--- src/rtl/uart_imem_loader.sv ---
// uart_imem_loader
//   Receives an instruction image over a UART (8N1) and writes it, one
//   32-bit word per strobe, into an instruction memory. Framing on the wire:
//   sync byte 0xA5, word count N (1..MEM_WORDS), then N little-endian words.
//
// Ports
//   CLK    in   single clock, rising edge
//   rst_n  in   asynchronous active-low reset (release synchronised to CLK)
//   rx     in   UART serial input, idle high, asynchronous to CLK
//   WE     out  memory write strobe, one cycle per word
//   A      out  byte address of the written word (index * 4)
//   WD     out  written word, valid while WE=1
//   busy   out  load in progress (core held in reset)
//   done   out  last load completed
//   err    out  last load aborted
module uart_imem_loader #(
  parameter int CLKS_PER_BIT = 87,
  parameter int MEM_WORDS    = 20
) (
  input  logic        CLK,
  input  logic        rst_n,
  input  logic        rx,
  output logic        WE,
  output logic [31:0] A,
  output logic [31:0] WD,
  output logic        busy,
  output logic        done,
  output logic        err
);

  localparam int             CNT_W     = $clog2(CLKS_PER_BIT + 1);
  localparam logic [CNT_W-1:0] HALF_LAST = CNT_W'(CLKS_PER_BIT / 2 - 1);
  localparam logic [CNT_W-1:0] BIT_LAST  = CNT_W'(CLKS_PER_BIT - 1);
  localparam logic [7:0]     MAX_N     = 8'(MEM_WORDS);
  localparam logic [7:0]     SYNC_BYTE = 8'hA5;

  typedef enum logic [1:0] {RX_IDLE, RX_START, RX_DATA, RX_STOP} rx_state_e;
  typedef enum logic [2:0] {S_IDLE, S_COUNT, S_DATA, S_WRITE, S_DONE, S_ERR} state_e;

  // ---------------------------------------------------------------------------
  // Reset: asserts asynchronously, releases on a clock edge so every flop
  // leaves reset in the same cycle.
  // ---------------------------------------------------------------------------
  logic rst_meta_q, rst_sync_q;

  always_ff @(posedge CLK or negedge rst_n) begin
    if (!rst_n) begin
      rst_meta_q <= 1'b0;
      rst_sync_q <= 1'b0;
    end else begin
      // NOTE: sequential state always uses non-blocking assignments so every
      // flop samples pre-edge values regardless of statement order.
      rst_meta_q <= 1'b1;
      rst_sync_q <= rst_meta_q;
    end
  end

  // ---------------------------------------------------------------------------
  // UART receiver
  // ---------------------------------------------------------------------------
  logic             rx_meta_q, rx_sync_q, rx_prev_q;
  rx_state_e        rx_state_q, rx_state_d;
  logic [CNT_W-1:0] rx_cnt_q, rx_cnt_d;
  logic [2:0]       rx_bit_q, rx_bit_d;
  logic [7:0]       rx_shift_q, rx_shift_d;
  logic             byte_valid_q, byte_valid_d;
  logic             frame_err_q, frame_err_d;

  always_comb begin
    // NOTE: every combinational output gets a default first; a path that
    // leaves one unassigned would infer a latch.
    rx_state_d   = rx_state_q;
    rx_cnt_d     = rx_cnt_q;
    rx_bit_d     = rx_bit_q;
    rx_shift_d   = rx_shift_q;
    byte_valid_d = 1'b0;
    frame_err_d  = 1'b0;

    unique case (rx_state_q)
      RX_IDLE: begin
        if (rx_prev_q && !rx_sync_q) begin
          rx_state_d = RX_START;
          rx_cnt_d   = '0;
        end
      end
      RX_START: begin
        if (rx_cnt_q == HALF_LAST) begin
          rx_cnt_d = '0;
          rx_bit_d = '0;
          // A start bit that is high again at mid-bit was a glitch.
          rx_state_d = rx_sync_q ? RX_IDLE : RX_DATA;
        end else begin
          rx_cnt_d = rx_cnt_q + 1'b1;
        end
      end
      RX_DATA: begin
        if (rx_cnt_q == BIT_LAST) begin
          rx_cnt_d   = '0;
          rx_shift_d = {rx_sync_q, rx_shift_q[7:1]};  // LSB arrives first
          rx_bit_d   = rx_bit_q + 1'b1;
          if (rx_bit_q == 3'd7) rx_state_d = RX_STOP;
        end else begin
          rx_cnt_d = rx_cnt_q + 1'b1;
        end
      end
      RX_STOP: begin
        if (rx_cnt_q == BIT_LAST) begin
          rx_state_d   = RX_IDLE;
          byte_valid_d = rx_sync_q;
          frame_err_d  = !rx_sync_q;
        end else begin
          rx_cnt_d = rx_cnt_q + 1'b1;
        end
      end
      default: rx_state_d = RX_IDLE;
    endcase
  end

  always_ff @(posedge CLK or negedge rst_sync_q) begin
    if (!rst_sync_q) begin
      rx_meta_q    <= 1'b1;
      rx_sync_q    <= 1'b1;
      rx_prev_q    <= 1'b1;
      rx_state_q   <= RX_IDLE;
      rx_cnt_q     <= '0;
      rx_bit_q     <= '0;
      rx_shift_q   <= '0;
      byte_valid_q <= 1'b0;
      frame_err_q  <= 1'b0;
    end else begin
      rx_meta_q    <= rx;
      rx_sync_q    <= rx_meta_q;
      rx_prev_q    <= rx_sync_q;
      rx_state_q   <= rx_state_d;
      rx_cnt_q     <= rx_cnt_d;
      rx_bit_q     <= rx_bit_d;
      rx_shift_q   <= rx_shift_d;
      byte_valid_q <= byte_valid_d;
      frame_err_q  <= frame_err_d;
    end
  end

  // ---------------------------------------------------------------------------
  // Load protocol FSM
  // ---------------------------------------------------------------------------
  state_e      state_q, state_d;
  logic [7:0]  n_q, n_d;
  logic [7:0]  idx_q, idx_d;
  logic [1:0]  byte_cnt_q, byte_cnt_d;
  logic [31:0] word_q, word_d;
  logic        we_q, we_d;
  logic [31:0] a_q, a_d;
  logic [31:0] wd_q, wd_d;
  logic        busy_q, busy_d;
  logic        done_q, done_d;
  logic        err_q, err_d;

  always_comb begin
    state_d    = state_q;
    n_d        = n_q;
    idx_d      = idx_q;
    byte_cnt_d = byte_cnt_q;
    word_d     = word_q;
    we_d       = 1'b0;
    a_d        = a_q;
    wd_d       = wd_q;
    busy_d     = busy_q;
    done_d     = done_q;
    err_d      = err_q;

    unique case (state_q)
      S_IDLE, S_DONE, S_ERR: begin
        if (byte_valid_q && rx_shift_q == SYNC_BYTE) begin
          state_d    = S_COUNT;
          busy_d     = 1'b1;
          done_d     = 1'b0;
          err_d      = 1'b0;
          idx_d      = '0;
          byte_cnt_d = '0;
        end
      end
      S_COUNT: begin
        if (frame_err_q) begin
          state_d = S_ERR;
          err_d   = 1'b1;
          busy_d  = 1'b0;
        end else if (byte_valid_q) begin
          if (rx_shift_q != 8'd0 && rx_shift_q <= MAX_N) begin
            n_d        = rx_shift_q;
            state_d    = S_DATA;
            byte_cnt_d = '0;
          end else begin
            state_d = S_ERR;
            err_d   = 1'b1;
            busy_d  = 1'b0;
          end
        end
      end
      S_DATA: begin
        if (frame_err_q) begin
          state_d = S_ERR;
          err_d   = 1'b1;
          busy_d  = 1'b0;
        end else if (byte_valid_q) begin
          // Little-endian: first byte ends up in bits [7:0] after four shifts.
          word_d     = {rx_shift_q, word_q[31:8]};
          byte_cnt_d = byte_cnt_q + 1'b1;
          if (byte_cnt_q == 2'd3) begin
            // The index guard keeps a corrupted count from ever writing
            // outside the memory.
            if (idx_q < MAX_N) begin
              state_d = S_WRITE;
              we_d    = 1'b1;
              a_d     = {22'd0, idx_q, 2'b00};
              wd_d    = word_d;
            end else begin
              state_d = S_ERR;
              err_d   = 1'b1;
              busy_d  = 1'b0;
            end
          end
        end
      end
      S_WRITE: begin
        idx_d = idx_q + 8'd1;
        if (idx_q + 8'd1 == n_q) begin
          state_d = S_DONE;
          done_d  = 1'b1;
          busy_d  = 1'b0;
        end else begin
          state_d    = S_DATA;
          byte_cnt_d = '0;
          // The receiver is free-running, so a byte landing here is taken as
          // the first byte of the next word instead of being dropped.
          if (frame_err_q) begin
            state_d = S_ERR;
            err_d   = 1'b1;
            busy_d  = 1'b0;
          end else if (byte_valid_q) begin
            word_d     = {rx_shift_q, word_q[31:8]};
            byte_cnt_d = 2'd1;
          end
        end
      end
      default: state_d = S_IDLE;
    endcase
  end

  always_ff @(posedge CLK or negedge rst_sync_q) begin
    if (!rst_sync_q) begin
      state_q    <= S_IDLE;
      n_q        <= '0;
      idx_q      <= '0;
      byte_cnt_q <= '0;
      word_q     <= '0;
      we_q       <= 1'b0;
      a_q        <= '0;
      wd_q       <= '0;
      busy_q     <= 1'b0;
      done_q     <= 1'b0;
      err_q      <= 1'b0;
    end else begin
      state_q    <= state_d;
      n_q        <= n_d;
      idx_q      <= idx_d;
      byte_cnt_q <= byte_cnt_d;
      word_q     <= word_d;
      we_q       <= we_d;
      a_q        <= a_d;
      wd_q       <= wd_d;
      busy_q     <= busy_d;
      done_q     <= done_d;
      err_q      <= err_d;
    end
  end

  assign WE   = we_q;
  assign A    = a_q;
  assign WD   = wd_q;
  assign busy = busy_q;
  assign done = done_q;
  assign err  = err_q;

endmodule
--- config.mk ---
export PLATFORM = asap7
export DESIGN_NAME = uart_imem_loader
export DESIGN_NICKNAME = d
export VERILOG_FILES = /design/src/rtl/uart_imem_loader.sv
export SDC_FILE = /design/constraint.sdc
export NUM_CORES = 1
export LEC_CHECK = 0
export BUFFER_PORTS_ARGS = -buffer_cell BUFx2_ASAP7_75t_R
export CELL_PAD_IN_SITES_DETAIL_PLACEMENT = 1
export CELL_PAD_IN_SITES_GLOBAL_PLACEMENT = 2
export CORE_MARGIN = 1
export CORE_UTILIZATION = 41
export CORNER = WC
export DETAILED_ROUTE_END_ITERATION = 8
export PLACE_DENSITY_LB_ADDON = 0.1
export SYNTH_ARGS = -nofsm -noshare
export SYNTH_HDL_FRONTEND = slang
export SYNTH_SLANG_ARGS = --single-unit
--- constraint.sdc ---
# times in ps, capacitances in fF
create_clock -name CLK -period 890 [get_ports CLK]
set_input_delay 178 -clock CLK [delete_from_list [all_inputs] [get_ports CLK]]
set_output_delay 178 -clock CLK [all_outputs]
set_load 0.5 [all_outputs]
==> flow_metrics.py, run 1 <==
metrics = {
    "outcome": {
        "status": "completed",
    },
    "logic_synthesis": {
        "synthSimpleGateAreaFrac_pct": 18.5,
        "ys_types": 36,
        "synth_comb_area_leader": "simple AND/OR/NAND/NOR gates",
        "synthCells": 567,
        "synth_ff_type": "DFFASRHQNx1",
        "synth_seq_cells": 116,
        "yosysSeqAreaShare_pct": 51.9,
        "synth-warning-count": 1,
        "avgSynthCellArea_um2": 0.149,
        "async_flop_share_pct": 100,
        "synthAdderAreaFrac_pct": 0,
        "synth_area_um2": 84.7,
        "synth_xor_area_share_pct": 1.91,
        "synth_compound_area_share_pct": 18.0,
    },
    "sta": {
        "layout_min_cycle_time_ps": 728,
        "skew_ps": 8.00,
        "grt_setup_unrepaired": "no",
        "tightest_slew_ps": 246,
        "setup_violations": 0,
        "fin_crit_sh_pct": 81.8,
        "fmax_mhz": 1370,
        "hold_viol": 0,
        "relSlewSlack_pct": 23.2,
        "maxSlewViolCount": 0,
        "tns_ps": 0,
        "timing.final.ws_setup_ps": 162,
    },
    "final_layout": {
        "antenna_cells": 0,
        "final.fill_count": 1279,
        "layout-drive-gt1-share_pct": 24.6,
        "postLayoutCoreUtil_pct": 48.8,
        "final_nets": 719,
        "area_growth_pct": 15.7,
    },
    "worst_setup_path": {
        "critical_path.endpoint_type": "flip-flop",
        "path_max_fanout": 32,
        "crit_start": "idx_q[3]$_DFFE_PN0P_",
        "arrival_ps": 808,
        "cp.required_ps": 970,
        "start_kind": "flip-flop",
        "crit_type": "flip-flop to flip-flop",
        "r2r_start": "idx_q[3]$_DFFE_PN0P_",
    },
    "power": {
        "intPower_uw": 179,
        "p_leak_nw": 1130,
        "power_frac_seq_pct": 33.8,
        "irDropWorstVdd_mv": 0.948,
        "power_density_nw_per_um2": 2540,
        "p_comb_share_pct": 10.9,
        "p_switching_uw": 69.4,
        "netSwitchingFraction_pct": 27.9,
        "p_clk_share_pct": 55.2,
    },
    "clocking": {
        "cts_resized": 0,
        "clock_latency_ps": 121,
        "clkTransAtPathRegs_ps": 21,
        "ctsHoldBuffers": 0,
        "root_buffer": "BUFx4",
        "clock_sinks": 116,
        "cts_buffers": 17,
        "htreeDepth": 4,
        "cts_setup_buffers": 0,
        "cts_buffer_depth": 2,
        "cts_tree": "done",
    },
    "route": {
        "wl_per_cell_um": 1.82,
        "ant_nets": 0,
        "drt-total-wl_um": 1510,
        "drc_errors": 0,
        "drt-pass1-iter-count": 4,
        "via_per_inst": 6.32,
        "drtIter0Drc": 119,
        "via_count": 5262,
    },
    "placed_design": {
        "io_buffers": 46,
        "dp_hpwl_um": 1090,
        "gp_congestion": 0.542,
        "post-place-ws_ps": 176,
    },
    "floorplan": {
        "die_x_um": 16.4,
        "row_count": 52,
        "io_pins": 71,
        "die_h_um": 16.4,
        "coreArea_um2": 201,
        "die_area_um2": 268,
        "start_util_pct": 42.2,
    },
    "global_route": {
        "grt_overflow": 0,
        "track_usage_pct": 7.20,
        "grt_first_pass_wirelength_um": 2510,
        "first_global_vias": 5235,
        "grt_max_degree": 80,
    },
    "hold_path": {
        "hold_path.class": "primary input to async pin",
    },
    "flow_run": {
        "cap_violations": 0,
    },
}
## power groups by stage
stage | Sequential [mW] | Clock (mW) | Combinational [mW]
finish | 0.0843 | 0.138 | 0.0272
CTS | 0.0844 | 0.140 | 0.0271
detailed placement | 0.0859 | 0 | 0.0270
global route | 0.0849 | 0.144 | 0.0291
floorplan | 0.0848 | 0 | 0.0261
global placement | 0.0857 | 0 | 0.0266
## synthesized netlist by cell type, drive strengths merged, types with 4 or more instances
master     count  share of area, %
DFFASRHQN    116                52
INV           72               3.7
BUF           59               5.9
OA21          57               6.9
NAND2         55               5.7
AND3          40               4.1
AOI21         37               5.1
AO21          18               1.9
OR3           18               1.9
AND2          16               1.7
NOR2          12               1.3
OAI21         12               1.7
AND4           8              0.96
OA211          6              0.83
OR4            6              0.72
XNOR2          5              0.96
XOR2           5              0.95
AOI22          4              0.69
NAND3          4              0.91
OR2            4              0.41
## state kept, by name (all words and copies together) (netlist names), 2 cells and up
register,count
WD,32
word_q,24
A,8
idx_q,8
n_q,8
rx_shift_q,8
rx_cnt_q,7
rx_bit_q,3
state_q,3
byte_cnt_q,2
rx_state_q,2
## metrics by stage
stage          hold slack [ps]  std cells  total power [mW]  instance area (um^2)
2_1_floorplan             67.2        706             0.111                  90.8
3_3_place_gp              69.1        801             0.112                  92.7
3_5_place_dp              70.4        801             0.113                  92.7
4_1_cts                   39.0        833             0.251                  98.1
5_1_grt                   35.5        833             0.258                  98.1
6_report                  42.7        833             0.249                  98.1
## routing by layer
metal | vias to the layer above | global-route usage, % | wire (um)
M7 | - | 0 | 0
M2 | 3031 | 15.3 | 588
M4 | 55 | 2.27 | 85
M3 | 181 | 15.2 | 790
M5 | 0 | 2.37 | 49
M1 | 1995 | - | -
M6 | 0 | 0 | 0
## final timing paths
kind	slack, ps	endpoint	depth (start not counted)
max in group asynchronous	571	WD[9]$_DFFE_PN0P_	2
min in group CLK	57	rx_meta_q$_DFF_PN1_	1
max reg2reg	162	word_q[11]$_DFFE_PN0P_	7
max	162	word_q[11]$_DFFE_PN0P_	7
min reg2reg	69	rst_sync_q$_DFF_PN0_	1
min	43	rst_meta_q$_DFF_PN0_	1
## cell type report
class                   count  area [um^2]  area share (%)
clock inverters             5        0.423           0.431
multi-input cells         318         32.5            33.2
well taps                 104         3.03            3.09
tie cells                 141         6.17            6.29
inverters                  72         3.19            3.26
repair buffers             50         3.83            3.91
clock buffers              27         4.90            5.00
flip-flops and latches    116         44.0            44.8
## layout by cell type (no fill, tap or decap), drive strengths merged
cell	instances
AND3	40
AOI22	4
TIELO	24
AO33	1
OR2	4
OR4	6
AOI211	1
OA211	6
XNOR2	5
OR5	2
INV	77
NOR3	2
OR3	18
DFFASRHQN	116
OAI21	12
AND2	16
AO21	18
NOR2	12
TIEHI	117
NAND2	55
AO32	2
AND5	1
OA21	57
NAND3	4
AOI21	37
XOR2	5
BUF	77
AND4	8
OAI22	2
## cells by family after synthesis
kind of cell	count (synthesis)
flip-flops	116
AND/OR/NAND/NOR	168
XOR/XNOR	10
other	2
buffers and inverters	131
AO/OA/AOI/OAI	140
## critical path, stage by stage, from the launching register on
cell         delay (ps)
DFFASRHQNx1         139
OR5x1               123
OR2x2                59
AND4x1               28
OA211x2              59
NAND3x2             100
NAND2x2             124
AOI21x1              36
Power figures use the tool's default switching activity.
==> run 2: changes to the inputs <==
--- a/config.mk
+++ b/config.mk
@@ -5,11 +5,12 @@
 export SDC_FILE = /design/constraint.sdc
 export NUM_CORES = 1
 export LEC_CHECK = 0
+export ABC_AREA = 1
 export BUFFER_PORTS_ARGS = -buffer_cell BUFx2_ASAP7_75t_R
 export CELL_PAD_IN_SITES_DETAIL_PLACEMENT = 1
 export CELL_PAD_IN_SITES_GLOBAL_PLACEMENT = 2
 export CORE_MARGIN = 1
-export CORE_UTILIZATION = 41
+export CORE_UTILIZATION = 36
 export CORNER = WC
 export DETAILED_ROUTE_END_ITERATION = 8
 export PLACE_DENSITY_LB_ADDON = 0.1
==> constraint.sdc (replaced) <==
# times in ps, capacitances in fF
create_clock -name CLK -period 590 [get_ports CLK]
set_input_delay 118 -clock CLK [delete_from_list [all_inputs] [get_ports CLK]]
set_output_delay 118 -clock CLK [all_outputs]
set_load 0.5 [all_outputs]
==> run 2 against run 1 <==
Worst setup slack worse by 140 ps. Core utilization is 6.2 points lower. Sequential share of layout area is 4.3 points lower. Area after synthesis rose by 9.6%. Critical path type unchanged. Critical endpoint is now word_q[19]$_DFFE_PN0P_.
==> flow_metrics.py, run 2 <==
metrics = {
    "clocking": {
        "cts_setup_buffers": 0,
        "clkTransAtPathRegs_ps": 23,
        "htreeDepth": 4,
        "clock_sinks": 116,
        "cts_buffer_depth": 2,
        "cts_buffers": 17,
        "cts_tree": "done",
        "cts_resized": 0,
        "root_buffer": "BUFx4",
        "clock_latency_ps": 123,
    },
    "final_layout": {
        "layout_commonest_cell": "INVx1",
        "largest_reg_flops": 32,
        "layout-drive-gt1-share_pct": 19.3,
        "final_nets": 848,
        "final.fill_count": 1631,
        "postLayoutCoreUtil_pct": 42.6,
        "antenna_cells": 0,
        "layout_common_cells": "123 x INVx1, 117 x TIEHIx1, 116 x DFFASRHQNx1, 89 x NOR2x1, 63 x AO21x1",
        "area_growth_pct": 16.9,
    },
    "global_route": {
        "grt_busiest_layer": "M2",
        "grt_overflow": 0,
        "grt_first_pass_wirelength_um": 2880,
        "track_usage_pct": 6.86,
        "gr-usage-m2_pct": 15.8,
        "use_m3_pct": 14.0,
        "first_global_vias": 5752,
        "grt_max_degree": 81,
        "gr-usage-m4_pct": 2.07,
    },
    "logic_synthesis": {
        "synth_ff_type": "DFFASRHQNx1",
        "yosysTopAreaCellShare_pct": 47.4,
        "synth_seq_cells": 116,
        "synth_area_um2": 92.8,
        "synth-warning-count": 1,
        "yosysTopAreaCell": "DFFASRHQNx1",
        "ys_types": 34,
        "avgSynthCellArea_um2": 0.138,
        "ys_top_cells_by_area": "DFFASRHQNx1 47%, NOR2x1 8.4%, AO21x1 5.9%, INVx1 5.8%, NAND2x1 5.7%",
        "yosysSeqAreaShare_pct": 47.4,
        "yosysMostFrequentCell": "INVx1",
        "synthCells": 672,
        "synth_common_cells": "124 x INVx1, 116 x DFFASRHQNx1, 89 x NOR2x1, 63 x AO21x1, 60 x NAND2x1",
        "async_flop_share_pct": 100,
    },
    "sta": {
        "setup_violations": 0,
        "fin_crit_sh_pct": 96.2,
        "grt_setup_unrepaired": "no",
        "tightest_slew_ps": 246,
        "hold_viol": 0,
        "hold_ws_ps": 20.9,
        "timing.final.ws_setup_ps": 22.5,
        "skew_ps": 7.93,
        "relSlewSlack_pct": 23.1,
        "fmax_mhz": 1760,
        "tns_ps": 0,
        "layout_min_cycle_time_ps": 568,
        "maxSlewViolCount": 0,
    },
    "route": {
        "via_per_inst": 5.90,
        "wl_per_cell_um": 1.80,
        "drt-pass1-iter-count": 3,
        "ant_nets": 0,
        "drt-total-wl_um": 1760,
        "via_count": 5756,
        "drtIter0Drc": 91,
        "drc_errors": 0,
    },
    "power": {
        "p_leak_nw": 1230,
        "irDropWorstVdd_mv": 1.29,
        "power_density_nw_per_um2": 3440,
        "p_clk_share_pct": 54.5,
        "power_frac_seq_pct": 32.2,
        "netSwitchingFraction_pct": 30.9,
        "intPower_uw": 256,
        "p_switching_uw": 115,
        "p_comb_share_pct": 13.3,
        "fin_total_pwr_uw": 373,
    },
    "floorplan": {
        "io_pins": 71,
        "start_util_pct": 36.5,
        "die_area_um2": 326,
        "row_count": 59,
        "die_h_um": 18.1,
        "coreArea_um2": 255,
        "die_x_um": 18.1,
    },
    "placed_design": {
        "post-place-ws_ps": 27.3,
        "dp_hpwl_um": 1280,
        "gp_congestion": 0.544,
        "io_buffers": 46,
    },
    "worst_setup_path": {
        "cpPeakStageDelay_ps": 117,
        "critical_path.endpoint_type": "flip-flop",
        "path_common_cell": "NAND2x2",
        "arrival_ps": 656,
        "cp.required_ps": 678,
        "worst-r2r-cell-count": 10,
        "slowest_stage": "DFFASRHQNx1",
        "start_kind": "flip-flop",
        "crit_type": "flip-flop to flip-flop",
        "path_cells": "NOR2x2 > NAND2x2 > OAI21x1 > NAND2x2 > XOR2x2 > NOR3x1 > AND3x1 > BUFx6f > OAI21x1 > NAND2x2",
        "path_max_fanout": 24,
    },
    "hold_path": {
        "hold-path-cell-count": 2,
        "hold_path.class": "primary input to flip-flop",
    },
    "outcome": {
        "status": "completed",
    },
    "flow_run": {
        "cap_violations": 0,
    },
}
[run 2: cell types whose count changed in the layout (fill, tap and decap cells not counted), moves of 26 or more]
| cell | change |
|---|---|
| NOR2x1 | +78 |
| AND3x1 | -26 |
| OA21x2 | -46 |
| AO21x1 | +45 |
| INVx1 | +52 |
| OAI21x1 | +28 |
[run 2: power by group through the flow]
stage               sequential, mW  clock, mW  combinational, mW
CTS                          0.120      0.207             0.0496
finish                       0.120      0.203             0.0496
global placement             0.122          0             0.0484
global route                 0.120      0.214             0.0533
detailed placement           0.122          0             0.0492
floorplan                    0.121          0             0.0474
[run 2: cell families after synthesis]
| kind of cell | synth area share, % |
|---|---|
| simple gates | 24.4 |
| compound gates | 15.2 |
| buf+inv | 10.3 |
| flops | 47.4 |
| other cells | 0.0942 |
| xor+xnor | 2.78 |
[run 2: stage by stage]
step | instance area [um^2] | std cells
after floorplan | 98.9 | 811
after global placement | 103 | 941
after detailed placement | 103 | 941
after CTS | 108 | 975
after global routing | 109 | 976
final | 109 | 976
[run 2: routing by layer]
| metal | share of wire (%) | routed length, um |
|---|---|---|
| M4 | 5.4 | 94 |
| M2 | 43 | 751 |
| M3 | 50 | 874 |
| M7 | 0 | 0 |
| M5 | 2.0 | 35 |
| M6 | 0 | 0 |
[run 2: cell type report]
class	count	area (um^2)	share of cell area (%)
Timing Repair Buffer	63	5.00	4.61
Multi-Input combinational cell	380	39.3	36.2
Tap cell	118	3.44	3.17
Inverter	126	5.60	5.16
Tie cell	141	6.17	5.68
Clock buffer	22	4.23	3.90
Clock inverter	10	0.846	0.779
Sequential cell	116	44.0	40.5
[run 2: worst paths after layout]
path,from,to,slack (ps)
worst max-delay path,idx_q[1]$_DFFE_PN0P_,word_q[19]$_DFFE_PN0P_,22
worst min-delay path,rx,rx_meta_q$_DFF_PN1_,21
worst max register to register,idx_q[1]$_DFFE_PN0P_,word_q[19]$_DFFE_PN0P_,22
worst min register to register,rx_meta_q$_DFF_PN1_,rx_sync_q$_DFF_PN1_,68
max in group asynchronous,rst_sync_q$_DFF_PN0_,WD[24]$_DFFE_PN0P_,267
min in group asynchronous,rst_n,rst_meta_q$_DFF_PN0_,27
[run 2: critical path, delay by kind of cell, from the launching register on]
kind	cells	cell delay (ps)
AOI/OAI and AO/OA	2	60
xor gates and xnor gates	1	53
buffers and inverters	1	54
DFF	1	117
and+or+nand+nor	6	236
[run 2: repair_timing]
action | in CTS | in global routing
hold buffers | 2 | 1
setup endpoints to repair | 0 | 0
endpoints found under the hold margin | 3 | 2
